$ cat src/rtl/memory_bus_arbiter.sv
// Round-robin arbiter sharing one memory port between the instruction and data
// requesters of a core; one transaction in flight, watchdog forces an error reply.
module memory_bus_arbiter #(
  parameter int ADDR_WIDTH     = 32,
  parameter int DATA_WIDTH     = 32,
  parameter int TIMEOUT_CYCLES = 1024
) (
  input  logic                  clk,
  input  logic                  reset,
  input  logic                  i_read,
  input  logic                  i_write,
  input  logic [ADDR_WIDTH-1:0] i_address,
  input  logic [DATA_WIDTH-1:0] i_write_data,
  output logic [DATA_WIDTH-1:0] i_read_data,
  output logic                  i_response,
  output logic                  i_error,
  input  logic                  d_read,
  input  logic                  d_write,
  input  logic [ADDR_WIDTH-1:0] d_address,
  input  logic [DATA_WIDTH-1:0] d_write_data,
  output logic [DATA_WIDTH-1:0] d_read_data,
  output logic                  d_response,
  output logic                  d_error,
  output logic                  mem_read,
  output logic                  mem_write,
  output logic [ADDR_WIDTH-1:0] mem_address,
  output logic [DATA_WIDTH-1:0] mem_write_data,
  input  logic [DATA_WIDTH-1:0] mem_read_data,
  input  logic                  mem_response,
  output logic                  busy
);

  typedef enum logic [1:0] {IDLE, BUSY, RESP} state_t;

  localparam logic SEL_I = 1'b0;
  localparam logic SEL_D = 1'b1;
  localparam int   CW    = (TIMEOUT_CYCLES > 1) ? $clog2(TIMEOUT_CYCLES) : 1;
  localparam logic [CW-1:0] LIMIT = CW'((TIMEOUT_CYCLES > 0) ? TIMEOUT_CYCLES - 1 : 0);

  state_t        state;
  logic          owner;
  logic          last_grant;
  logic [CW-1:0] cnt;

  logic i_act, d_act, pick_d, timeout, done;

  assign i_act = i_read | i_write;
  assign d_act = d_read | d_write;
  // Data wins when it is alone, or on a tie when instruction was served last.
  assign pick_d  = d_act & (~i_act | (last_grant == SEL_I));
  assign timeout = (TIMEOUT_CYCLES != 0) && (cnt == LIMIT);
  assign done    = mem_response | timeout;

  always_ff @(posedge clk) begin
    if (reset) begin
      state          <= IDLE;
      owner          <= SEL_I;
      last_grant     <= SEL_D;
      cnt            <= '0;
      mem_read       <= 1'b0;
      mem_write      <= 1'b0;
      mem_address    <= '0;
      mem_write_data <= '0;
      i_read_data    <= '0;
      i_response     <= 1'b0;
      i_error        <= 1'b0;
      d_read_data    <= '0;
      d_response     <= 1'b0;
      d_error        <= 1'b0;
      busy           <= 1'b0;
    end else begin
      case (state)
        IDLE: begin
          if (i_act | d_act) begin
            owner          <= pick_d;
            last_grant     <= pick_d;
            cnt            <= '0;
            mem_address    <= pick_d ? d_address : i_address;
            mem_write_data <= pick_d ? d_write_data : i_write_data;
            // A simultaneous read and write is treated as a write.
            mem_write      <= pick_d ? d_write : i_write;
            mem_read       <= pick_d ? (d_read & ~d_write) : (i_read & ~i_write);
            busy           <= 1'b1;
            state          <= BUSY;
          end
        end
        BUSY: begin
          cnt <= cnt + CW'(1);
          if (done) begin
            mem_read  <= 1'b0;
            mem_write <= 1'b0;
            state     <= RESP;
            // A real response beats a coincident timeout.
            if (owner == SEL_D) begin
              d_response  <= 1'b1;
              d_read_data <= mem_response ? mem_read_data : '0;
              d_error     <= ~mem_response;
            end else begin
              i_response  <= 1'b1;
              i_read_data <= mem_response ? mem_read_data : '0;
              i_error     <= ~mem_response;
            end
          end
        end
        RESP: begin
          i_response  <= 1'b0;
          i_error     <= 1'b0;
          i_read_data <= '0;
          d_response  <= 1'b0;
          d_error     <= 1'b0;
          d_read_data <= '0;
          busy        <= 1'b0;
          state       <= IDLE;
        end
        default: state <= IDLE;
      endcase
    end
  end

endmodule

$ cat config.mk
export PLATFORM = ihp-sg13g2
export DESIGN_NAME = memory_bus_arbiter
export DESIGN_NICKNAME = d
export VERILOG_FILES = /design/src/rtl/memory_bus_arbiter.sv
export SDC_FILE = /design/constraint.sdc
export NUM_CORES = 1
export LEC_CHECK = 0
export CAP_MARGIN = 20
export CORE_MARGIN = 25
export CORE_UTILIZATION = 40
export CTS_BUF_LIST = sg13g2_buf_8
export DETAILED_ROUTE_END_ITERATION = 8
export DONT_BUFFER_PORTS = 1
export PLACE_DENSITY = 0.63
export SLEW_MARGIN = 20
export SYNTH_ARGS = -nofsm -noshare
export SYNTH_HDL_FRONTEND = slang
export SYNTH_SLANG_ARGS = --single-unit
$ cat constraint.sdc
create_clock -name clk -period 2 [get_ports clk]
set_input_delay 0.5 -clock clk [delete_from_list [all_inputs] [get_ports clk]]
set_output_delay 0.5 -clock clk [all_outputs]
set_load 0.1 [all_outputs]
==> results.sh, run 1 <==
export IMPL_root_buffer="buf_8"
export IMPL_synth_cells=919
export IMPL_hold_viol_final=0
export IMPL_cts_num_sinks=149
export IMPL_worst_slew_pin_slew_ns=0.5124
export IMPL_synth_main_ff_cell="dfrbpq_1"
export IMPL_ys_ff_latch=149
export IMPL_tap_cells=0
export IMPL_drt_wirelength_per_cell_um=30.86
export IMPL_ff_latch_area_um2=7299
export IMPL_post_synth_num_cell_types=30
export IMPL_drv_slew=0
export IMPL_coreArea_um2=36110
export IMPL_ys_top_cells_by_area="dfrbpq_1 50%, a21oi_1 8.6%, mux2_1 8.3%"
export IMPL_critPathMaxFanout=8
export IMPL_die_width_um=241.7
export IMPL_clk_latency_ns=0.30
export IMPL_wl_metal4_um=356
export IMPL_grt_max_degree=37
export IMPL_rr_worst_depth=7
export IMPL_gp_congestion=0.6214
export IMPL_required_ns=2.18
export IMPL_antenna_found_initial=0
export IMPL_fin_area_um2=16990
export IMPL_cp_end_kind="flip-flop"
export IMPL_setup_violations_final=0
export IMPL_grt_pass1_vias=6936
export IMPL_finalClockSkew_ns=0.005701
export IMPL_drt_iter0_drc=400
export IMPL_dp_cells=1089
export IMPL_wl_metal2_um=17030
export IMPL_ys_top_cells_by_count="149 x dfrbpq_1, 140 x a21oi_1, 136 x inv_1"
export IMPL_yosysTopAreaCell="dfrbpq_1"
export IMPL_cts_buffers=49
export IMPL_vias_per_cell=5.715
export IMPL_ctsResizeCount=0
export IMPL_dieArea_um2=58400
export IMPL_grt_overflow_total=0
export IMPL_nets=1307
export IMPL_grt_pass1_wl_um=51810
export IMPL_drtAntennaViolNets=0
export IMPL_critPathLaunchType="flip-flop"
export IMPL_p_leak_nw=1276
export IMPL_n_fill_cell=2123
export IMPL_fp_row_count=50
export IMPL_tns_ns=0
export IMPL_grt_usage_pct=7.936
export IMPL_htreeDepth=5
export IMPL_dpl_cell_area_um2=15780
export IMPL_outcome="complete, but fails checks"
export IMPL_cts_clk_slew_worst_paths_ns=0.03
export IMPL_hold_buffers=0
export IMPL_die_h_um=241.7
export IMPL_antenna_cells=0
export IMPL_ir_worst_vdd_mv=6.057
export IMPL_post_route_util_pct=47.07
export IMPL_portBuffers=0
export IMPL_postCtsSetupRepairBufs=0
export IMPL_cts_tree="done"
export IMPL_drc=0
export IMPL_multiInputGateArea_um2=5857
export IMPL_fin_crit_sh_pct=76.89
export IMPL_dr_wl_metal3_um=18080
export IMPL_drive_gt1_share_pct=8.355
export IMPL_stdcell_count=1149
export IMPL_clockBufferDepth=3
export IMPL_p_per_area_nw_per_um2=507.1
export IMPL_netlist_area_um2=14690
export IMPL_hold_class="in -> reg"
export IMPL_maxCapViolCount=0
export IMPL_whs_path_depth=1
export IMPL_vias=6567
export IMPL_violations="fanout limit"
export IMPL_period_needed_ns=1.538
export IMPL_rsz0062_at_grt="false"
export IMPL_routed_wl_um=35460
export IMPL_synth_most_common_cell="dfrbpq_1"
export IMPL_ys_warn_count=1
export IMPL_drv_fanout=1
export IMPL_path_class="reg -> reg"
export IMPL_synth_top_area_share_pct=49.67
export IMPL_hold_ws_ns=0.2531
export IMPL_drt_pass1_iterations=4
export IMPL_syn2layout_area_growth_pct=15.64
export IMPL_initial_core_util_pct=40.70
export IMPL_maxSlewHeadroom_pct=79.56
export IMPL_critPathArrivalTime_ns=1.71
export IMPL_syn_area_per_cell_um2=15.99
export IMPL_dp_hpwl_um=29440
export IMPL_io_pins=302
export IMPL_synth_yosys_seq_area_share_pct=49.67
export IMPL_clock_fmax_mhz=650.3
==> area by class of cell <==
cell class,count,area share (%)
inverters,136,4.356
multi-input cells,551,34.47
clock buffers,49,6.801
tie cells,149,6.363
repair buffers,104,4.709
flip-flops and latches,149,42.95
clock inverters,11,0.3523
==> routing by layer <==
metal	track usage [%]	vias up	part of all wire, %
Metal2	17.57	3010	48
Metal4	0.02235	0	1.0
Metal5	0	-	0
Metal1	-	3476	-
Metal3	14.41	81	51
==> logic make-up (layout without fill, tap and decap cells) <==
family / count (synthesis) / after routing / synth area share, %
other: 1 / 149 / 0.04939
AND/OR/NAND/NOR: 228 / 228 / 14.58
flip-flops: 149 / 149 / 49.67
multiplexers: 67 / 67 / 8.273
AO/OA/AOI/OAI: 256 / 256 / 17.00
buffers and inverters: 218 / 300 / 10.42
==> worst max-delay path: stages (launching register included) <==
cell	delay (ns)
dfrbpq_1	0.21
nand4_1	0.33
nor4_2	0.22
buf_2	0.15
buf_2	0.13
buf_1	0.16
nand3b_1	0.12
a21oi_2	0.08
==> per-stage QoR <==
stage / power (mW) / setup WS (ns)
after floorplan: 5.674 / 0.5996
after detailed placement: 5.895 / 0.4190
after global routing: 8.916 / 0.3670
after global placement: 5.884 / 0.4496
after CTS: 8.672 / 0.4896
final: 8.617 / 0.4623
==> final timing paths <==
check / start / endpoint / slack, ns
hold reg to reg: cnt[8]$_SDFFE_PP0P_ / cnt[8]$_SDFFE_PP0P_ / 0.34
setup / recovery: cnt[4]$_SDFFE_PP0P_ / d_read_data[15]$_SDFFE_PP0P_ / 0.46
hold / removal: reset / owner$_SDFFE_PP0P_ / 0.25
setup reg to reg: cnt[4]$_SDFFE_PP0P_ / d_read_data[15]$_SDFFE_PP0P_ / 0.46
==> cell usage in the layout (no fill, tap or decap), drive strengths merged <==
| master | n |
|---|---|
| a21oi | 170 |
| buf | 153 |
| dfrbpq | 149 |
| tiehi | 149 |
| inv | 147 |
| o21ai | 82 |
| mux2 | 67 |
| nand2 | 45 |
| nand3 | 38 |
| nor3 | 38 |
| or2 | 36 |
| nand3b | 34 |
| nor2 | 12 |
| nand2b | 7 |
| nor2b | 5 |
| nor4 | 4 |
| nand4 | 2 |
| and3 | 2 |
| a22oi | 2 |
| and2 | 2 |
| or3 | 2 |
| a21o | 1 |
| a221oi | 1 |
| or4 | 1 |
==> power by group <==
part	total, mW	internal, mW	switching (mW)
clock network	2.76	1.81	0.950
logic	0.648	0.269	0.379
registers	5.21	4.32	0.889
==> state kept, by name, indices dropped and copies added, names as in the netlist, 2 cells and up <==
| name | count |
|---|---|
| state | 2 |
| d_read_data | 32 |
| i_read_data | 32 |
| mem_write_data | 32 |
| mem_address | 32 |
| cnt | 10 |
Note: power is estimated with default switching activity, not from simulation.
==> run 2: changes to the inputs <==
PLACE_DENSITY = 0.65   (was 0.63)
clock period = 1.32 ns   (was 2 ns; I/O delays follow)
==> run 2 against run 1 <==
Compared with the run above:
- utilization rose by 2.9 points
- clock-buffer cell count did not move
- maximum frequency rose by 20%
- the run still ends with fanout limit unresolved
- die area did not move
- highest routed layer is now Metal5
- largest cell class unchanged
- sequential share of layout area fell by 2.5 points
- critical endpoint is now mem_write$_SDFFE_PP0P_
==> results.sh, run 2 (synthesis results as in run 1) <==
export IMPL_worstReg2RegEnd="mem_write$_SDFFE_PP0P_"
export IMPL_drt_pass1_iterations=4
export IMPL_grt_overflow_total=0
export IMPL_cts_tree="done"
export IMPL_fp_row_count=50
export IMPL_violations="fanout limit"
export IMPL_finalWorstSetupSlack_ns=0.04147
export IMPL_required_ns=1.49
export IMPL_portBuffers=0
export IMPL_r2r_slack_ns=0.04
export IMPL_n_fill_cell=2091
export IMPL_initial_core_util_pct=40.70
export IMPL_drtAntennaViolNets=0
export IMPL_tap_cells=0
export IMPL_vias_per_cell=5.636
export IMPL_cp_end_kind="flip-flop"
export IMPL_drc=0
export IMPL_nets=1406
export IMPL_fin_area_um2=18040
export IMPL_critPathLaunchType="flip-flop"
export IMPL_rsz0062_at_grt="true"
export IMPL_hold_viol_final=0
export IMPL_timing_rr_start="cnt[4]$_SDFFE_PP0P_"
export IMPL_die_h_um=241.7
export IMPL_cpMostUsedCell="buf_1"
export IMPL_p_total_mw=13.22
export IMPL_wl_metal2_um=17330
export IMPL_rr_worst_depth=7
export IMPL_layout_common_cells="149 x tiehi, 147 x inv_1, 146 x dfrbpq_1"
export IMPL_cp_endpoint="mem_write$_SDFFE_PP0P_"
export IMPL_drv_slew=0
export IMPL_hold_class="in -> reg"
export IMPL_fin_crit_sh_pct=96.86
export IMPL_dpl_cell_area_um2=16770
export IMPL_grt_pass1_wl_um=54120
export IMPL_clockBufferDepth=3
export IMPL_grt_pass1_vias=7432
export IMPL_drive_gt1_share_pct=16.51
export IMPL_antenna_cells=0
export IMPL_antenna_found_initial=0
export IMPL_period_needed_ns=1.279
export IMPL_maxSlewHeadroom_pct=80.44
export IMPL_setup_violations_final=0
export IMPL_gp_congestion=0.6266
export IMPL_crit_path_cell_trace="nand4_1 > buf_2 > buf_1 > buf_1 > or3_2 > a221oi_1 > o21ai_1"
export IMPL_grt_max_degree=37
export IMPL_drt_iter0_drc=445
export IMPL_crit_family="compound AO/OA/AOI/OAI gates"
export IMPL_critPathBufInv=3
export IMPL_drt_wirelength_per_cell_um=29.29
export IMPL_hold_ws_ns=0.08956
export IMPL_outcome="complete, but fails checks"
export IMPL_final_common_cell="tiehi"
export IMPL_startpoint="cnt[4]$_SDFFE_PP0P_"
export IMPL_finalClockSkew_ns=0.008746
export IMPL_dp_hpwl_um=30150
export IMPL_place_ws_ns=-0.08577
export IMPL_cp_depth=7
export IMPL_coreArea_um2=36110
export IMPL_clock_fmax_mhz=782.2
export IMPL_dr_wl_metal3_um=18580
export IMPL_cts_num_sinks=149
export IMPL_critPathMaxFanout=5
export IMPL_routed_wl_um=36550
export IMPL_die_width_um=241.7
export IMPL_critPathArrivalTime_ns=1.45
export IMPL_dieArea_um2=58400
export IMPL_grt_usage_pct=8.204
export IMPL_path_class="reg -> reg"
export IMPL_p_leak_nw=1226
export IMPL_p_per_area_nw_per_um2=732.9
export IMPL_maxCapViolCount=0
export IMPL_clk_latency_ns=0.30
export IMPL_worst_slew_pin_slew_ns=0.4904
export IMPL_syn2layout_area_growth_pct=22.78
export IMPL_slowest_delay_ns=0.25
export IMPL_cts_clk_slew_worst_paths_ns=0.03
export IMPL_root_buffer="buf_8"
export IMPL_drv_fanout=1
export IMPL_cpMaxStageDelayCell="a221oi_1"
export IMPL_cts_buffers=49
export IMPL_io_pins=302
export IMPL_vias=7034
export IMPL_htreeDepth=5
export IMPL_wl_metal4_um=621
export IMPL_ir_worst_vdd_mv=16.13
run 2: final cells by class:
cell class,count,area [µm²],share of cell area (%)
Sequential cell,149,7305,40.49
Multi-Input combinational cell,551,5861,32.48
Timing Repair Buffer,203,1840,10.20
Clock buffer,49,1156,6.406
Tie cell,149,1081,5.994
Inverter,136,740.3,4.103
Clock inverter,11,59.88,0.3319
run 2: worst min path at each step:
stage	from	slack (ns)	end	cells past startpoint
floorplan	cnt[8]$_SDFFE_PP0P_	0.29	cnt[8]$_SDFFE_PP0P_	2
global placement	i_response$_SDFFE_PP0P_	0.27	i_response$_SDFFE_PP0P_	2
detailed placement	d_response$_SDFFE_PP0P_	0.29	d_response$_SDFFE_PP0P_	2
CTS	reset	0.08	owner$_SDFFE_PP0P_	1
global route	reset	0.06	cnt[6]$_SDFFE_PP0P_	1
finish	reset	0.09	state[0]$_SDFFE_PP0P_	1
run 2: power by group:
part           internal, mW  switching [mW]
sequential             6.55           0.775
clock                  2.74            1.43
combinational         0.538            1.19
run 2: through the flow:
step	instances	setup TNS, ns	utilization [%]
global route	1248	-0.2102	49.97
finish	1248	0	49.97
CTS	1244	0	49.81
floorplan	1067	0	-
global placement	1181	0	46.39
detailed placement	1184	-0.5849	46.45
run 2: worst register-to-register path: stages, from the launching register on:
cell      delay [ns]
dfrbpq_1        0.21
nand4_1         0.12
buf_2           0.12
buf_1           0.07
buf_1           0.06
or3_2           0.21
a221oi_1        0.25
o21ai_1         0.11
run 2: timing repair:
action	CTS	global route
gates resized for setup	0	7
setup buffers	0	4
hold buffers	0	0
endpoints found under the hold margin	0	0
endpoints found under the setup margin	0	26
run 2: layer usage:
| layer | vias to the layer above | global-route usage [%] | share of wire (%) |
|---|---|---|---|
| Metal1 | 3671 | - | - |
| Metal2 | 3241 | 18.10 | 47 |
| Metal3 | 116 | 14.97 | 51 |
| Metal4 | 6 | 0 | 1.7 |
| Metal5 | - | 0 | 0.066 |
==> run 3: changes to the inputs <==
CORE_ASPECT_RATIO = 0.75   (was default)
==> run 3 against run 2 <==
Compared with the run above:
- worst hold slack worse by 0.0020 ns
- utilization is 0.43 points higher
- highest routed layer is now Metal4
- via count down 2.0%
- power hardly changed
- sequential share of layout area is 0.13 points lower
- cell count barely moved
- the run still ends with fanout limit unresolved
- sequential power barely moved
- critical endpoint is now i_read_data[3]$_SDFFE_PP0P_
- final area grew 0.25%
- non-clock buffer count rose by 1
- die area grew 0.34%
- wire length down 0.67%
==> results.sh, run 3 (synthesis results as in run 1) <==
export IMPL_fp_row_count=43
export IMPL_drc=0
export IMPL_antenna_cells=0
export IMPL_p_per_area_nw_per_um2=731.1
export IMPL_clock_power_share_pct=31.6
export IMPL_maxSlewHeadroom_pct=80.90
export IMPL_coreArea_um2=35890
export IMPL_maxCapViolCount=0
export IMPL_grt_pass1_wl_um=52730
export IMPL_hold_class="in -> reg"
export IMPL_cp_end_kind="flip-flop"
export IMPL_die_width_um=271.3
export IMPL_worst_slew_pin_slew_ns=0.4790
export IMPL_io_pins=302
export IMPL_layout_common_cells="149 x dfrbpq_1, 149 x tiehi, 147 x inv_1"
export IMPL_rsz0062_at_grt="false"
export IMPL_critPathLaunchType="flip-flop"
export IMPL_vias=6894
export IMPL_drt_pass1_iterations=4
export IMPL_clockBufferDepth=3
export IMPL_post_route_util_pct=50.40
export IMPL_hold_buffers=0
export IMPL_hold_viol_final=0
export IMPL_initial_core_util_pct=40.95
export IMPL_grt_max_degree=37
export IMPL_violations="fanout limit"
export IMPL_grt_usage_pct=7.977
export IMPL_root_buffer="buf_8"
export IMPL_outcome="complete, but fails checks"
export IMPL_stdcell_count=1249
export IMPL_fin_crit_sh_pct=91.18
export IMPL_syn2layout_area_growth_pct=23.09
export IMPL_seqPwrFrac_pct=55.4
export IMPL_drv_slew=0
export IMPL_tap_cells=0
export IMPL_nets=1407
export IMPL_critPathArrivalTime_ns=1.38
export IMPL_p_total_mw=13.22
export IMPL_critPathMaxFanout=8
export IMPL_wl_metal2_um=20400
export IMPL_p_leak_nw=1202
export IMPL_ir_worst_vdd_mv=11.22
export IMPL_htreeDepth=5
export IMPL_drtAntennaViolNets=0
export IMPL_wl_metal4_um=428
export IMPL_drt_wirelength_per_cell_um=29.07
export IMPL_finalClockSkew_ns=0.004931
export IMPL_grt_overflow_total=0
export IMPL_cpMostUsedCell="buf_4"
export IMPL_tns_ns=0
export IMPL_required_ns=1.49
export IMPL_dieArea_um2=58600
export IMPL_setup_violations_final=0
export IMPL_routed_wl_um=36310
export IMPL_clock_fmax_mhz=830.9
export IMPL_crit_path_cell_trace="nand4_1 > buf_2 > or3_2 > buf_4 > buf_4 > nand3_1 > a21oi_1"
export IMPL_drt_iter0_drc=292
export IMPL_cts_tree="done"
export IMPL_path_class="reg -> reg"
export IMPL_dp_hpwl_um=29750
export IMPL_grt_pass1_vias=7012
export IMPL_dp_cells=1184
export IMPL_drive_gt1_share_pct=16.73
export IMPL_p_sw_share_pct=25.62
export IMPL_cts_num_sinks=149
export IMPL_slowest_delay_ns=0.27
export IMPL_period_needed_ns=1.204
export IMPL_pwr_share_comb_pct=13.1
export IMPL_internal_power_mw=9.834
export IMPL_drv_fanout=1
export IMPL_cts_buffers=49
export IMPL_gp_congestion=0.5942
export IMPL_n_fill_cell=2117
export IMPL_portBuffers=0
export IMPL_vias_per_cell=5.520
export IMPL_dr_wl_metal3_um=15480
export IMPL_cpMaxStageDelayCell="or3_2"
export IMPL_switchingPower_mw=3.389
export IMPL_antenna_found_initial=0
export IMPL_die_h_um=216.0
export IMPL_cts_clk_slew_worst_paths_ns=0.03
export IMPL_clk_latency_ns=0.30
run 3: power groups by stage:
stage / clock (mW) / combinational, mW / sequential [mW]
3_5_place_dp: 0 / 1.72 / 7.38
6_report: 4.18 / 1.73 / 7.32
2_1_floorplan: 0 / 0.794 / 7.80
5_1_grt: 4.46 / 1.88 / 7.35
3_3_place_gp: 0 / 1.70 / 7.37
4_1_cts: 4.25 / 1.73 / 7.33
run 3: path summary, 6_finish.rpt:
kind	cells after the start	start	slack (ns)	endpoint
max reg2reg	7	cnt[2]$_SDFFE_PP0P_	0.12	i_read_data[3]$_SDFFE_PP0P_
max	7	cnt[2]$_SDFFE_PP0P_	0.12	i_read_data[3]$_SDFFE_PP0P_
min	1	reset	0.09	owner$_SDFFE_PP0P_
min reg2reg	2	d_response$_SDFFE_PP0P_	0.29	d_response$_SDFFE_PP0P_
run 3: routing by layer:
metal   vias up  GRT usage, %  share of wire [%]
Metal5        -             0                  0
Metal4        0             0                1.2
Metal3       96         12.63                 43
Metal2     3119         20.11                 56
Metal1     3679             -                  -
run 3: what timing repair did:
| item | 4_1_cts | 5_1_grt |
|---|---|---|
| setup buffers | 0 | 5 |
| endpoints found under the setup margin | 0 | 60 |
| hold endpoints to repair | 0 | 0 |
| gates resized for setup | 0 | 2 |
run 3: per-stage QoR:
step	instance area (µm²)	worst slack (ns)	hold WS, ns
finish	18090	0.1164	0.08760
CTS	18040	0.005648	0.07727
global route	18090	0.02563	0.05573
floorplan	15770	0.08962	0.2934
detailed placement	16820	0.01121	0.2822
global placement	16820	0.02120	0.2755
run 3: area by class of cell:
class	count	area, µm²	area share [%]
Clock buffer	49	1156	6.390
Clock inverter	11	59.88	0.3310
Inverter	136	740.3	4.093
Multi-Input combinational cell	551	5862	32.41
Sequential cell	149	7299	40.35
Tie cell	149	1081	5.979
Timing Repair Buffer	204	1889	10.44
run 3: critical path, delay by kind of cell (launching register included):
| kind | cells | cell delay [ns] |
|---|---|---|
| AND/OR/NAND/NOR | 3 | 0.44 |
| buffers and inverters | 3 | 0.35 |
| flip-flops | 1 | 0.22 |
| AO/OA/AOI/OAI | 1 | 0.07 |
